`src/rtl/ram_arbiter.sv`:
```
// Single-port program RAM arbiter between CPU instruction fetch and the loader/debug port.
// Tie-break policy: define ARB_ROUND_ROBIN_EN for round-robin, otherwise CPU has fixed priority.
module ram_arbiter #(
  parameter int unsigned ADDR_W  = 16,
  parameter int unsigned DATA_W  = 16,
  parameter int unsigned RAM_LAT = 2
) (
  input  logic              clk,
  input  logic              rst,
  input  logic              cpu_req,
  input  logic [ADDR_W-1:0] cpu_addr,
  output logic [DATA_W-1:0] cpu_ins,
  output logic              cpu_ack,
  input  logic              ld_req,
  input  logic              ld_we,
  input  logic [ADDR_W-1:0] ld_addr,
  input  logic [DATA_W-1:0] ld_wdata,
  output logic [DATA_W-1:0] ld_rdata,
  output logic              ld_ack,
  input  logic              ld_hold,
  output logic              ram_en,
  output logic              ram_we,
  output logic [ADDR_W-1:0] ram_addr,
  output logic [DATA_W-1:0] ram_wdata,
  input  logic [DATA_W-1:0] ram_rdata,
  output logic              busy,
  output logic              grant_ld
);

  localparam int unsigned CNT_W = 3;

  typedef enum logic [1:0] {S_IDLE, S_ISSUE, S_WAIT, S_DONE} state_t;

  state_t             r_state;
  logic [CNT_W-1:0]   r_cnt;
  logic               r_we;
  logic [ADDR_W-1:0]  r_addr;
  logic [DATA_W-1:0]  r_wdata;
  logic [DATA_W-1:0]  r_cpu_ins;
  logic [DATA_W-1:0]  r_ld_rdata;
  logic               r_cpu_ack;
  logic               r_ld_ack;
  logic               r_ram_en;
  logic               r_ram_we;
  logic               r_busy;
  logic               r_grant_ld;

  logic               w_cpu_elig;
  logic               w_ld_elig;
  logic               w_pick_ld;

  assign w_cpu_elig = cpu_req & ~ld_hold;
  assign w_ld_elig  = ld_req;

`ifdef ARB_ROUND_ROBIN_EN
  // Pointer remembers who was granted last; reset value lets the CPU win the first tie.
  logic r_last_ld;
  assign w_pick_ld = w_ld_elig & (~w_cpu_elig | ~r_last_ld);

  always_ff @(posedge clk) begin
    if (!rst) begin
      r_last_ld <= 1'b1;
    end else if (r_state == S_IDLE && (w_cpu_elig || w_ld_elig)) begin
      r_last_ld <= w_pick_ld;
    end
  end
`else
  assign w_pick_ld = w_ld_elig & ~w_cpu_elig;
`endif

  // Transaction sequencer: grant, one-cycle issue, latency countdown, ack.
  always_ff @(posedge clk) begin
    if (!rst) begin
      r_state    <= S_IDLE;
      r_cnt      <= '0;
      r_we       <= 1'b0;
      r_addr     <= '0;
      r_wdata    <= '0;
      r_cpu_ins  <= '0;
      r_ld_rdata <= '0;
      r_cpu_ack  <= 1'b0;
      r_ld_ack   <= 1'b0;
      r_ram_en   <= 1'b0;
      r_ram_we   <= 1'b0;
      r_busy     <= 1'b0;
      r_grant_ld <= 1'b0;
    end else begin
      r_cpu_ack <= 1'b0;
      r_ld_ack  <= 1'b0;
      case (r_state)
        S_IDLE: begin
          if (w_cpu_elig || w_ld_elig) begin
            r_state    <= S_ISSUE;
            r_busy     <= 1'b1;
            r_ram_en   <= 1'b1;
            r_grant_ld <= w_pick_ld;
            if (w_pick_ld) begin
              r_addr   <= ld_addr;
              r_wdata  <= ld_wdata;
              r_we     <= ld_we;
              r_ram_we <= ld_we;
            end else begin
              r_addr   <= cpu_addr;
              r_wdata  <= '0;
              r_we     <= 1'b0;
              r_ram_we <= 1'b0;
            end
          end
        end
        S_ISSUE: begin
          r_ram_en <= 1'b0;
          r_ram_we <= 1'b0;
          if (r_we) begin
            r_state   <= S_DONE;
            r_cpu_ack <= ~r_grant_ld;
            r_ld_ack  <= r_grant_ld;
          end else begin
            r_state <= S_WAIT;
            r_cnt   <= CNT_W'(RAM_LAT - 1);
          end
        end
        S_WAIT: begin
          if (r_cnt == '0) begin
            r_state   <= S_DONE;
            r_cpu_ack <= ~r_grant_ld;
            r_ld_ack  <= r_grant_ld;
            if (r_grant_ld) begin
              r_ld_rdata <= ram_rdata;
            end else begin
              r_cpu_ins <= ram_rdata;
            end
          end else begin
            r_cnt <= r_cnt - CNT_W'(1);
          end
        end
        S_DONE: begin
          r_state <= S_IDLE;
          r_busy  <= 1'b0;
        end
        default: begin
          r_state <= S_IDLE;
          r_busy  <= 1'b0;
        end
      endcase
    end
  end

  assign cpu_ins   = r_cpu_ins;
  assign cpu_ack   = r_cpu_ack;
  assign ld_rdata  = r_ld_rdata;
  assign ld_ack    = r_ld_ack;
  assign ram_en    = r_ram_en;
  assign ram_we    = r_ram_we;
  assign ram_addr  = r_addr;
  assign ram_wdata = r_wdata;
  assign busy      = r_busy;
  assign grant_ld  = r_grant_ld;

endmodule

```
`config.mk`:
```
export PLATFORM = asap7
export DESIGN_NAME = ram_arbiter
export DESIGN_NICKNAME = d
export VERILOG_FILES = /design/src/rtl/ram_arbiter.sv
export SDC_FILE = /design/constraint.sdc
export NUM_CORES = 1
export LEC_CHECK = 0
export CAP_MARGIN = 10
export CORE_ASPECT_RATIO = 1.5
export CORE_UTILIZATION = 45
export CORNER = BC
export CTS_CLUSTER_SIZE = 16
export DETAILED_ROUTE_END_ITERATION = 12
export DONT_BUFFER_PORTS = 1
export SYNTH_ARGS = -nofsm -noshare
export SYNTH_HDL_FRONTEND = slang
export SYNTH_SLANG_ARGS = --single-unit
export TNS_END_PERCENT = 30
```
`constraint.sdc`:
```
# times in ps, capacitances in fF
create_clock -name clk -period 195 [get_ports clk]
set_input_delay 39 -clock clk [delete_from_list [all_inputs] [get_ports clk]]
set_output_delay 39 -clock clk [all_outputs]
set_load 1 [all_outputs]
```
==> metrics, run 1 <==
Initial Utilization 46.30%; vias in the first global route 3542; Finished Cell Area 55.90 sq um; final hold vios 0; Min-Delay Path Class input pin to register; CORE AREA 109.6 sq um; synth unique cells 26; DRC errors left 0; max-cap violations 0; clk root buf BUFx4; final-stage net count 500; critical path type register to register; FP Rows 47; post-synthesis compound-gate area fraction 36.36%; antenna viol nets, final 0; largest net degree at the start of global routing 56; Total GRT Usage 8.347%; area delta synth->final 10.11%; share of layout cells above drive strength 1 36.09%; clock slew at reported path FFs 18 ps; Max Fanout on Critical Path 16; CTS tree done; htree depth 3; FF-to-FF setup slack 21 ps; Post-Syn Area 50.77 sq um; Die ar. 160.2 sq um; RR Endpoint cpu_ins[14]; worst-skew pair later-pin latency 47 ps; Cells after Synth 404; Pre-antenna DRT Iters 4; Placed Area 51.69 sq um; post-synthesis sequential area ratio 43.65%; Setup crit start kind register; Design Power 1414 uW; FILL cells 576; IO Pins 140; worst r2r src r_state[0]; Slew Limit Fails 0; Slew @ Worst Pin 81.71 ps; Vias/cell 6.892; max_slew headroom 74.47%; routed wire length 1.108 mm; reg2reg path depth 5; clock skew 3.025 ps; DR iter-0 viols 122; crit path DAT 219 ps; post-route minimum period 174.4 ps; Ant. Diodes 0; PwrDens 25290 mW/mm^2; TritonCTS buffer count 9; simple-gate share of the synthesized area 7.266%; M4 wire len 134 microns; Worst IR Drop VDD 5.841 mV; mean area per synthesized cell 0.1257 sq um; largest family of logic cells by synthesized area compound AO/OA/AOI/OAI gates; gpl congestion 0.5483; clk sinks 76; LEAKAGE 0.03288 uW; M2 wire length 367 microns; M3 routed WL 524 microns; width of the die 10.67 microns; adder-cell share of the synthesized area 0%; Die H 15.01 microns; vias 3646; Final period util 89.45%; status finished, final reports clean; post-route setup TNS 0 ps; fmax 5733 MHz; post-DP HPWL 777.9 microns; XOR/XNOR Fraction of Synth Area 0%; global route overflow 0; Worst Setup End Kind register; Max Root-Sink Buffers 2; FF+latch count, synth 76; Setup-failing EPs final 0; post-CTS sizing 0; YS warnings 1; Worst Path Required 239 ps; RSZ-0062 raised after global routing false; Worst Hold End cpu_ins[11]; Routed wire per std cell 2.095 microns; PortBufs 0; HP Start rst; Synth Net Count 474; hold path cells 2; first-pass GRT wire length 1.702 mm
## logic make-up (layout without fill, tap and decap cells)
kind of cell | Yosys count | in the layout
AO/OA/AOI/OAI | 178 | 178
buffers and inverters | 112 | 143
AND/OR/NAND/NOR | 38 | 38
flip-flops | 76 | 76
## stage by stage
stage	util, %	cells	setup WS [ps]	hold WS, ps
3_3_place_gp	47.14	477	19.43	44.02
5_1_grt	50.98	529	14.04	0.3914
4_1_cts	50.92	528	20.97	0.2242
3_5_place_dp	47.14	477	17.89	44.41
6_report	50.98	529	20.57	3.517
2_1_floorplan	-	404	26.94	43.63
## critical path, cell delays in order (launching register included)
cell	delay (ps)
DFFHQNx1	59
INVx2	17
OR5x1	33
BUFx3	23
OA21x2	23
OA21x2	12
## flip-flops by register name, summed over array words and instances (netlist names)
| register | flops |
|---|---|
| cpu_ack | 1 |
| r_state | 2 |
| r_we | 1 |
| ram_en | 1 |
| r_cnt | 3 |
| ld_ack | 1 |
| ram_addr | 16 |
| ram_we | 1 |
| cpu_ins | 16 |
| grant_ld | 1 |
| ram_wdata | 16 |
| ld_rdata | 16 |
| busy | 1 |
## report_power, final
| part | total [uW] | switching (uW) | internal [uW] |
|---|---|---|---|
| combinational | 334 | 177 | 158 |
| clock | 377 | 197 | 180 |
| sequential | 702 | 24.4 | 678 |
| total | 1410 | 398 | 1020 |
## cells in the mapped netlist (all sizes together)
library cell  count  area share [%]
OA21             34             6.8
OR3               1            0.17
OA211            50              11
NAND2            21             3.7
AO21             67              12
OR4               1            0.20
NOR2              1            0.17
AO32              2            0.46
OR5               2            0.46
AND2              5            0.98
INV              79             6.8
AND4              4            0.80
DFFHQN           76              44
AOI211            2            0.69
OAI21             2            0.46
OA22              1            0.29
BUF              33             5.9
AOI21            20             4.6
AND3              3            0.75
## how the worst max path moves through the flow
stage / start / to / slack (ps) / depth (start not counted)
final: r_state[0] / cpu_ins[14] / 21 / 5
after detailed placement: r_state[0] / ld_rdata[1] / 18 / 3
after floorplan: r_state[0] / cpu_ins[0] / 27 / 6
after global placement: r_state[0] / ld_rdata[1] / 19 / 3
after CTS: r_state[0] / ld_rdata[1] / 21 / 3
after global routing: r_state[0] / ld_rdata[1] / 14 / 3
## final cells by class
class	count	area, sq um	area share, %
well taps	94	2.741	4.903
inverters	79	3.470	6.208
clock inverters	1	0.07290	0.1304
repair buffers	48	3.791	6.781
multi-input cells	216	22.15	39.62
clock buffers	15	1.516	2.713
flip-flops and latches	76	22.16	39.65
## what timing repair did
item	in CTS	in global routing
setup buffers	0	0
hold buffers	35	1
hold endpoints to repair	38	3
setup endpoints to repair	0	0
## cells in the final DEF (no fill, tap or decap), types with 4 or more instances in the layout
cell | Yosys | final
AND2x2 | 4 | 4
AND4x1 | 4 | 4
AO21x1 | 67 | 67
AOI21x1 | 20 | 20
BUFx2 | 21 | 41
BUFx3 | 7 | 10
BUFx4 | 0 | 9
DFFHQNx1 | 76 | 76
INVx1 | 78 | 78
NAND2x1 | 20 | 20
OA211x2 | 50 | 50
OA21x2 | 34 | 34
## per-layer routing
layer / share of wire [%] / GRT usage (%) / vias up
M1: - / - / 1410
M2: 33 / 15.75 / 1905
M3: 47 / 16.64 / 245
M4: 12 / 4.329 / 86
M5: 7.3 / 4.313 / 0
M6: 0 / 0 / 0
M7: 0 / 0 / -
No activity file was read; power rests on OpenSTA's default activity.
==> run 2: changes to the inputs <==
ABC_AREA = 1   (was unset)
CELL_PAD_IN_SITES_DETAIL_PLACEMENT = 0   (was unset)
CELL_PAD_IN_SITES_GLOBAL_PLACEMENT = 1   (was unset)
CORE_UTILIZATION = 49   (was 45)
PLACE_DENSITY_LB_ADDON = 0.1   (was unset)
==> run 2 against run 1 <==
Combinational power is 37% higher. Total power rose by 24%. Final cell count up 17%. Maximum frequency fell by 2.1%. Sequential power about the same. Global-route usage fell by 0.18 points. Synthesized area is 22% higher. Clock power up 56%. Critical path type is now register to primary output. Largest cell class is now multi-input combinational cells. Largest power group unchanged.
==> metrics, run 2 <==
status finished, final reports clean; YS warnings 1 (unchanged); vias in the first global route 3850 (+8.7%); critical path type register to primary output; Worst IR Drop VDD 6.977 mV (+19%); Worst Path Required 156 ps (-83 ps); max-cap violations 0 (unchanged); Top FF cell, synth DFFHQNx1; postcts setup bufs 0 (unchanged); Final period util 91.35% (+1.9 points); FILL cells 662 (+15%); clock skew 2.558 ps (-0.4675 ps); htree depth 3 (unchanged); global route overflow 0 (unchanged); GR Util M3 17.10% (+0.46 points); clk sinks 76 (unchanged); Min-Delay Path Class input pin to register; Die ar. 176.2 sq um (+10%); clk root buf BUFx4; Setup crit start kind register; FF+latch count, synth 76 (unchanged); mean area per synthesized cell 0.1331 sq um (+5.9%); clock slew at reported path FFs 19 ps (+2 ps); Synth area leaders DFFHQNx1 36%, NAND3x1 14%, AOI21x1 13%, OAI21x1 7.3%, INVx1 6.7%; RSZ-0062 raised after global routing false; CORE AREA 123.2 sq um (+12%); Max Root-Sink Buffers 2 (unchanged); hold_ws 1.680 ps (-1.837 ps); CTS tree done; Register Area 22.16 sq um (unchanged); PwrDens 24910 mW/mm^2 (-1.5%); DR iter-0 viols 64 (-48%); area leader, netlist DFFHQNx1; PortBufs 0 (unchanged); M4 usage 3.786% (-0.54 points); IO Pins 140 (unchanged); Vias/cell 6.227 (-9.7%); most numerous cell in the Yosys netlist INVx1; Ant. Diodes 0 (unchanged); area delta synth->final 13.45%; crit path DAT 139 ps (-80 ps); Slew @ Worst Pin 109.9 ps (+28.16 ps); Pre-antenna DRT Iters 6 (+2); LEAKAGE 0.03954 uW (+20%); post-DP HPWL 839.9 microns (+8.0%); M2 usage 15.66% (-0.090 points); worst-skew pair later-pin latency 47 ps (about the same); Routed wire per std cell 1.848 microns (-12%); gpl congestion 0.5215 (-4.9%); Synth Net Count 535 (+13%); share of layout cells above drive strength 1 21.08% (-15 points); first-pass GRT wire length 1.832 mm (+7.6%); Die H 15.77 microns (+5.1%); DP Worst Slack 24.60 ps (+6.714 ps); TritonCTS buffer count 9 (unchanged); Initial Utilization 50.25% (+3.9 points); DRC errors left 0 (unchanged); Post-Syn Area 61.91 sq um (+22%); Core Util, Final 57.01% (+6.0 points); vias 3842 (+5.4%); Synth top area share 35.80% (-7.9 points); Worst Setup End Kind primary output; Slew Limit Fails 0 (unchanged); post-route setup TNS 0 ps (unchanged); largest net degree at the start of global routing 45 (-20%); Async SR Flop Fraction 0% (unchanged); fin worst setup slack 16.86 ps (-3.713 ps); final-stage net count 582 (+16%); antenna viol nets, final 0 (unchanged); Setup-failing EPs final 0 (unchanged); Total GRT Usage 8.163% (-0.18 points); post-route minimum period 178.1 ps (+3.713 ps); GRT busiest layer M3; Design Power 1750 uW (+24%); max_slew headroom 65.66% (-8.8 points); fmax 5614 MHz (-2.1%); Max Fanout on Critical Path 33 (+17); Post-synth top cells 95 x INVx1, 76 x DFFHQNx1, 71 x AOI21x1, 53 x NAND3x1, 39 x OAI21x1; post-synthesis sequential area ratio 35.80% (-7.9 points); final hold vios 0 (unchanged); most frequent cells in the layout 95 x INVx1, 76 x DFFHQNx1, 71 x AOI21x1; width of the die 11.18 microns (+4.7%); Cells after Synth 465 (+15%); most common cell after layout, fill and taps aside INVx1; routed wire length 1.140 mm (+2.9%); area occupied by multi-input gates 31.74 sq um (+43%); synth unique cells 24 (-7.7%); FP Rows 50 (+6.4%); post-CTS sizing 0 (unchanged)
[run 2: cell types whose count changed after synthesis, sizes merged, moves of 6 or more]
cell / change
AO21: -49
AOI21: +51
AOI211: +14
INV: +21
NAND2: +6
NAND3: +53
NOR2: +23
OA21: -33
OA211: -50
OAI21: +37
[run 2: critical path, stage by stage, from the launching register on]
cell	delay, ps
DFFHQNx1	45
INVx2	14
BUFx6f	31
[run 2: worst paths after layout]
kind,slack (ps),start,endpoint,cells after the start
max reg2reg,18,r_state[0],ld_rdata[1],6
min,2,cpu_addr[4],ram_addr[4],4
min reg2reg,46,cpu_ins[12],cpu_ins[12],3
max,17,grant_ld,grant_ld,2
[run 2: timing repair]
action	in CTS	in global routing
hold buffers	52	1
hold endpoints to repair	67	2
setup endpoints to repair	0	0
[run 2: metal layers]
layer | wire length [microns] | share of wire [%]
M2 | 396 | 35
M3 | 563 | 49
M4 | 110 | 9.6
M6 | 0 | 0
M7 | 0 | 0
M5 | 69 | 6.1
[run 2: logic make-up (layout without fill, tap and decap cells)]
| kind of cell | count (synthesis) | after routing | synth area share, % |
|---|---|---|---|
| AO/OA/AOI/OAI | 145 | 145 | 28.03 |
| buffers and inverters | 134 | 186 | 12.93 |
| flip-flops | 76 | 76 | 35.80 |
| AND/OR/NAND/NOR | 110 | 110 | 23.25 |
[run 2: final cells by class]
cell class / count / share of cell area (%)
well taps: 100 / 4.152
inverters: 100 / 6.352
multi-input cells: 255 / 45.19
flip-flops and latches: 76 / 31.55
clock inverters: 2 / 0.2076
clock buffers: 14 / 3.674
repair buffers: 70 / 8.864
[run 2: stage by stage]
step | std cells | area [sq um]
floorplan | 465 | 61.91
global placement | 548 | 63.64
global route | 617 | 70.23
finish | 617 | 70.23
CTS | 616 | 70.16
detailed placement | 548 | 63.64
[run 2: power by group]
group	leakage, uW	internal, uW	total, uW	switching, uW
clock network	0.00247	366	590	224
logic	0.0247	153	459	305
registers	0.0124	670	701	30.9
total	0.0395	1190	1750	560
==> run 3: changes to the inputs <==
PLACE_DENSITY = 0.93   (was unset)
PLACE_DENSITY_LB_ADDON = unset   (was 0.1)
==> run 3 against run 2 <==
Sequential share of layout area is 0.26 points higher. Clock skew is 0.062 ps lower. Global-route usage rose by 0.18 points. Critical path depth unchanged. Sequential power hardly changed. Final cell count fell by 0.49%. Clock-buffer cell count is 1 higher.
==> metrics, run 3 (synthesis gave the netlist of run 2 again) <==
Setup-failing EPs final 0 (unchanged); postcts setup bufs 0 (unchanged); most frequent cells in the layout 95 x INVx1, 76 x DFFHQNx1, 71 x AOI21x1; Pre-antenna DRT Iters 4 (-2); max_slew headroom 58.54% (-7.1 points); width of the die 11.18 microns (unchanged); worst-skew pair later-pin latency 46 ps (about the same); Vias/cell 6.401 (+2.8%); post-CTS sizing 0 (unchanged); post-route setup TNS 0 ps (unchanged); clock skew 2.496 ps (-0.06163 ps); PwrDens 23820 mW/mm^2 (-4.4%); IO Pins 140 (unchanged); Design Power 1659 uW (-5.2%); final-stage net count 579 (-0.52%); gpl congestion 0.5314 (+1.9%); FP Rows 50 (unchanged); most common cell after layout, fill and taps aside INVx1; Max Fanout on Critical Path 33 (unchanged); clk root buf BUFx4; FILL cells 583 (-12%); fmax 5539 MHz (-1.3%); htree depth 3 (unchanged); first-pass GRT wire length 1.876 mm (+2.4%); status finished, final reports clean; Final period util 92.58% (+1.2 points); Initial Utilization 50.25% (unchanged); Worst Path Required 156 ps (about the same); Max Root-Sink Buffers 2 (unchanged); Worst Setup End Kind primary output; RSZ-0062 raised after global routing false; Core Util, Final 56.53% (-0.47 points); share of layout cells above drive strength 1 20.62% (-0.46 points); Total GRT Usage 8.345% (+0.18 points); post-DP HPWL 872.3 microns (+3.9%); Die H 15.77 microns (unchanged); CORE AREA 123.2 sq um (unchanged); post-route minimum period 180.5 ps (+2.389 ps); routed wire length 1.189 mm (+4.3%); crit path DAT 142 ps (+2 ps); clk sinks 76 (unchanged); Setup crit start kind register; hold_ws 1.813 ps (+0.1332 ps); global route overflow 0 (unchanged); largest net degree at the start of global routing 48 (+6.7%); PortBufs 0 (unchanged); max-cap violations 0 (unchanged); CTS hold repair buffers 50 (-3.8%); Worst IR Drop VDD 5.946 mV (-15%); vias in the first global route 4002 (+3.9%); critical path type register to primary output; DR iter-0 viols 102 (+59%); DRC errors left 0 (unchanged); antenna viol nets, final 0 (unchanged); vias 3930 (+2.3%); Slew @ Worst Pin 132.7 ps (+22.80 ps); CTS tree done; Routed wire per std cell 1.936 microns (+4.8%); Min-Delay Path Class input pin to register; Ant. Diodes 0 (unchanged); TritonCTS buffer count 9 (unchanged); Die ar. 176.2 sq um (unchanged); LEAKAGE 0.03899 uW (-1.4%); Slew Limit Fails 0 (unchanged); final hold vios 0 (unchanged); area delta synth->final 12.51%; clock slew at reported path FFs 17 ps (-2 ps)
run 3: cell count changes in the layout (fill, tap and decap cells not counted), sizes merged:
cell  before  now
INV      102  101
BUF       84   82
run 3: power by group:
group          total [uW]  internal [uW]  switching, uW
Sequential            701            671           30.2
Clock                 489            281            208
Combinational         469            158            311
Total                1660           1110            549
run 3: layout make-up:
type | instances | area, sq um | area share [%]
Clock buffer | 15 | 2.129 | 3.056
Clock inverter | 1 | 0.07290 | 0.1047
Inverter | 100 | 4.461 | 6.406
Multi-Input combinational cell | 255 | 31.74 | 45.57
Sequential cell | 76 | 22.16 | 31.82
Tap cell | 100 | 2.916 | 4.187
Timing Repair Buffer | 67 | 6.167 | 8.855
run 3: critical path: stages (launching register included):
cell and delay (ps):
DFFHQNx1 44, INVx2 14, BUFx6f 28
run 3: routing by layer:
metal  track usage (%)  up-vias  share of wire (%)  routed length (microns)
M7                   0        -                  0                        0
M6                   0        0                  0                        0
M5               3.015        0                4.9                       58
M4               4.132       71                 12                      141
M3               17.93      226                 52                      617
M2               15.49     2063                 31                      371
M1                   -     1570                  -                        -
run 3: stage by stage:
step	worst slack (ps)	cell area, sq um	cells
2_1_floorplan	34.53	61.91	465
3_3_place_gp	24.73	63.73	547
3_5_place_dp	20.79	63.73	547
4_1_cts	12.60	69.58	613
5_1_grt	8.109	69.65	614
6_report	14.47	69.65	614
run 3: final timing paths:
check                                  start            to  slack (ps)  cells past startpoint
worst max-delay path                grant_ld      grant_ld          14                      2
worst min-delay path                  ld_req   ram_addr[0]           2                      3
worst max register to register    r_state[0]    cpu_ins[4]          16                      6
worst min register to register  ld_rdata[11]  ld_rdata[11]          46                      3
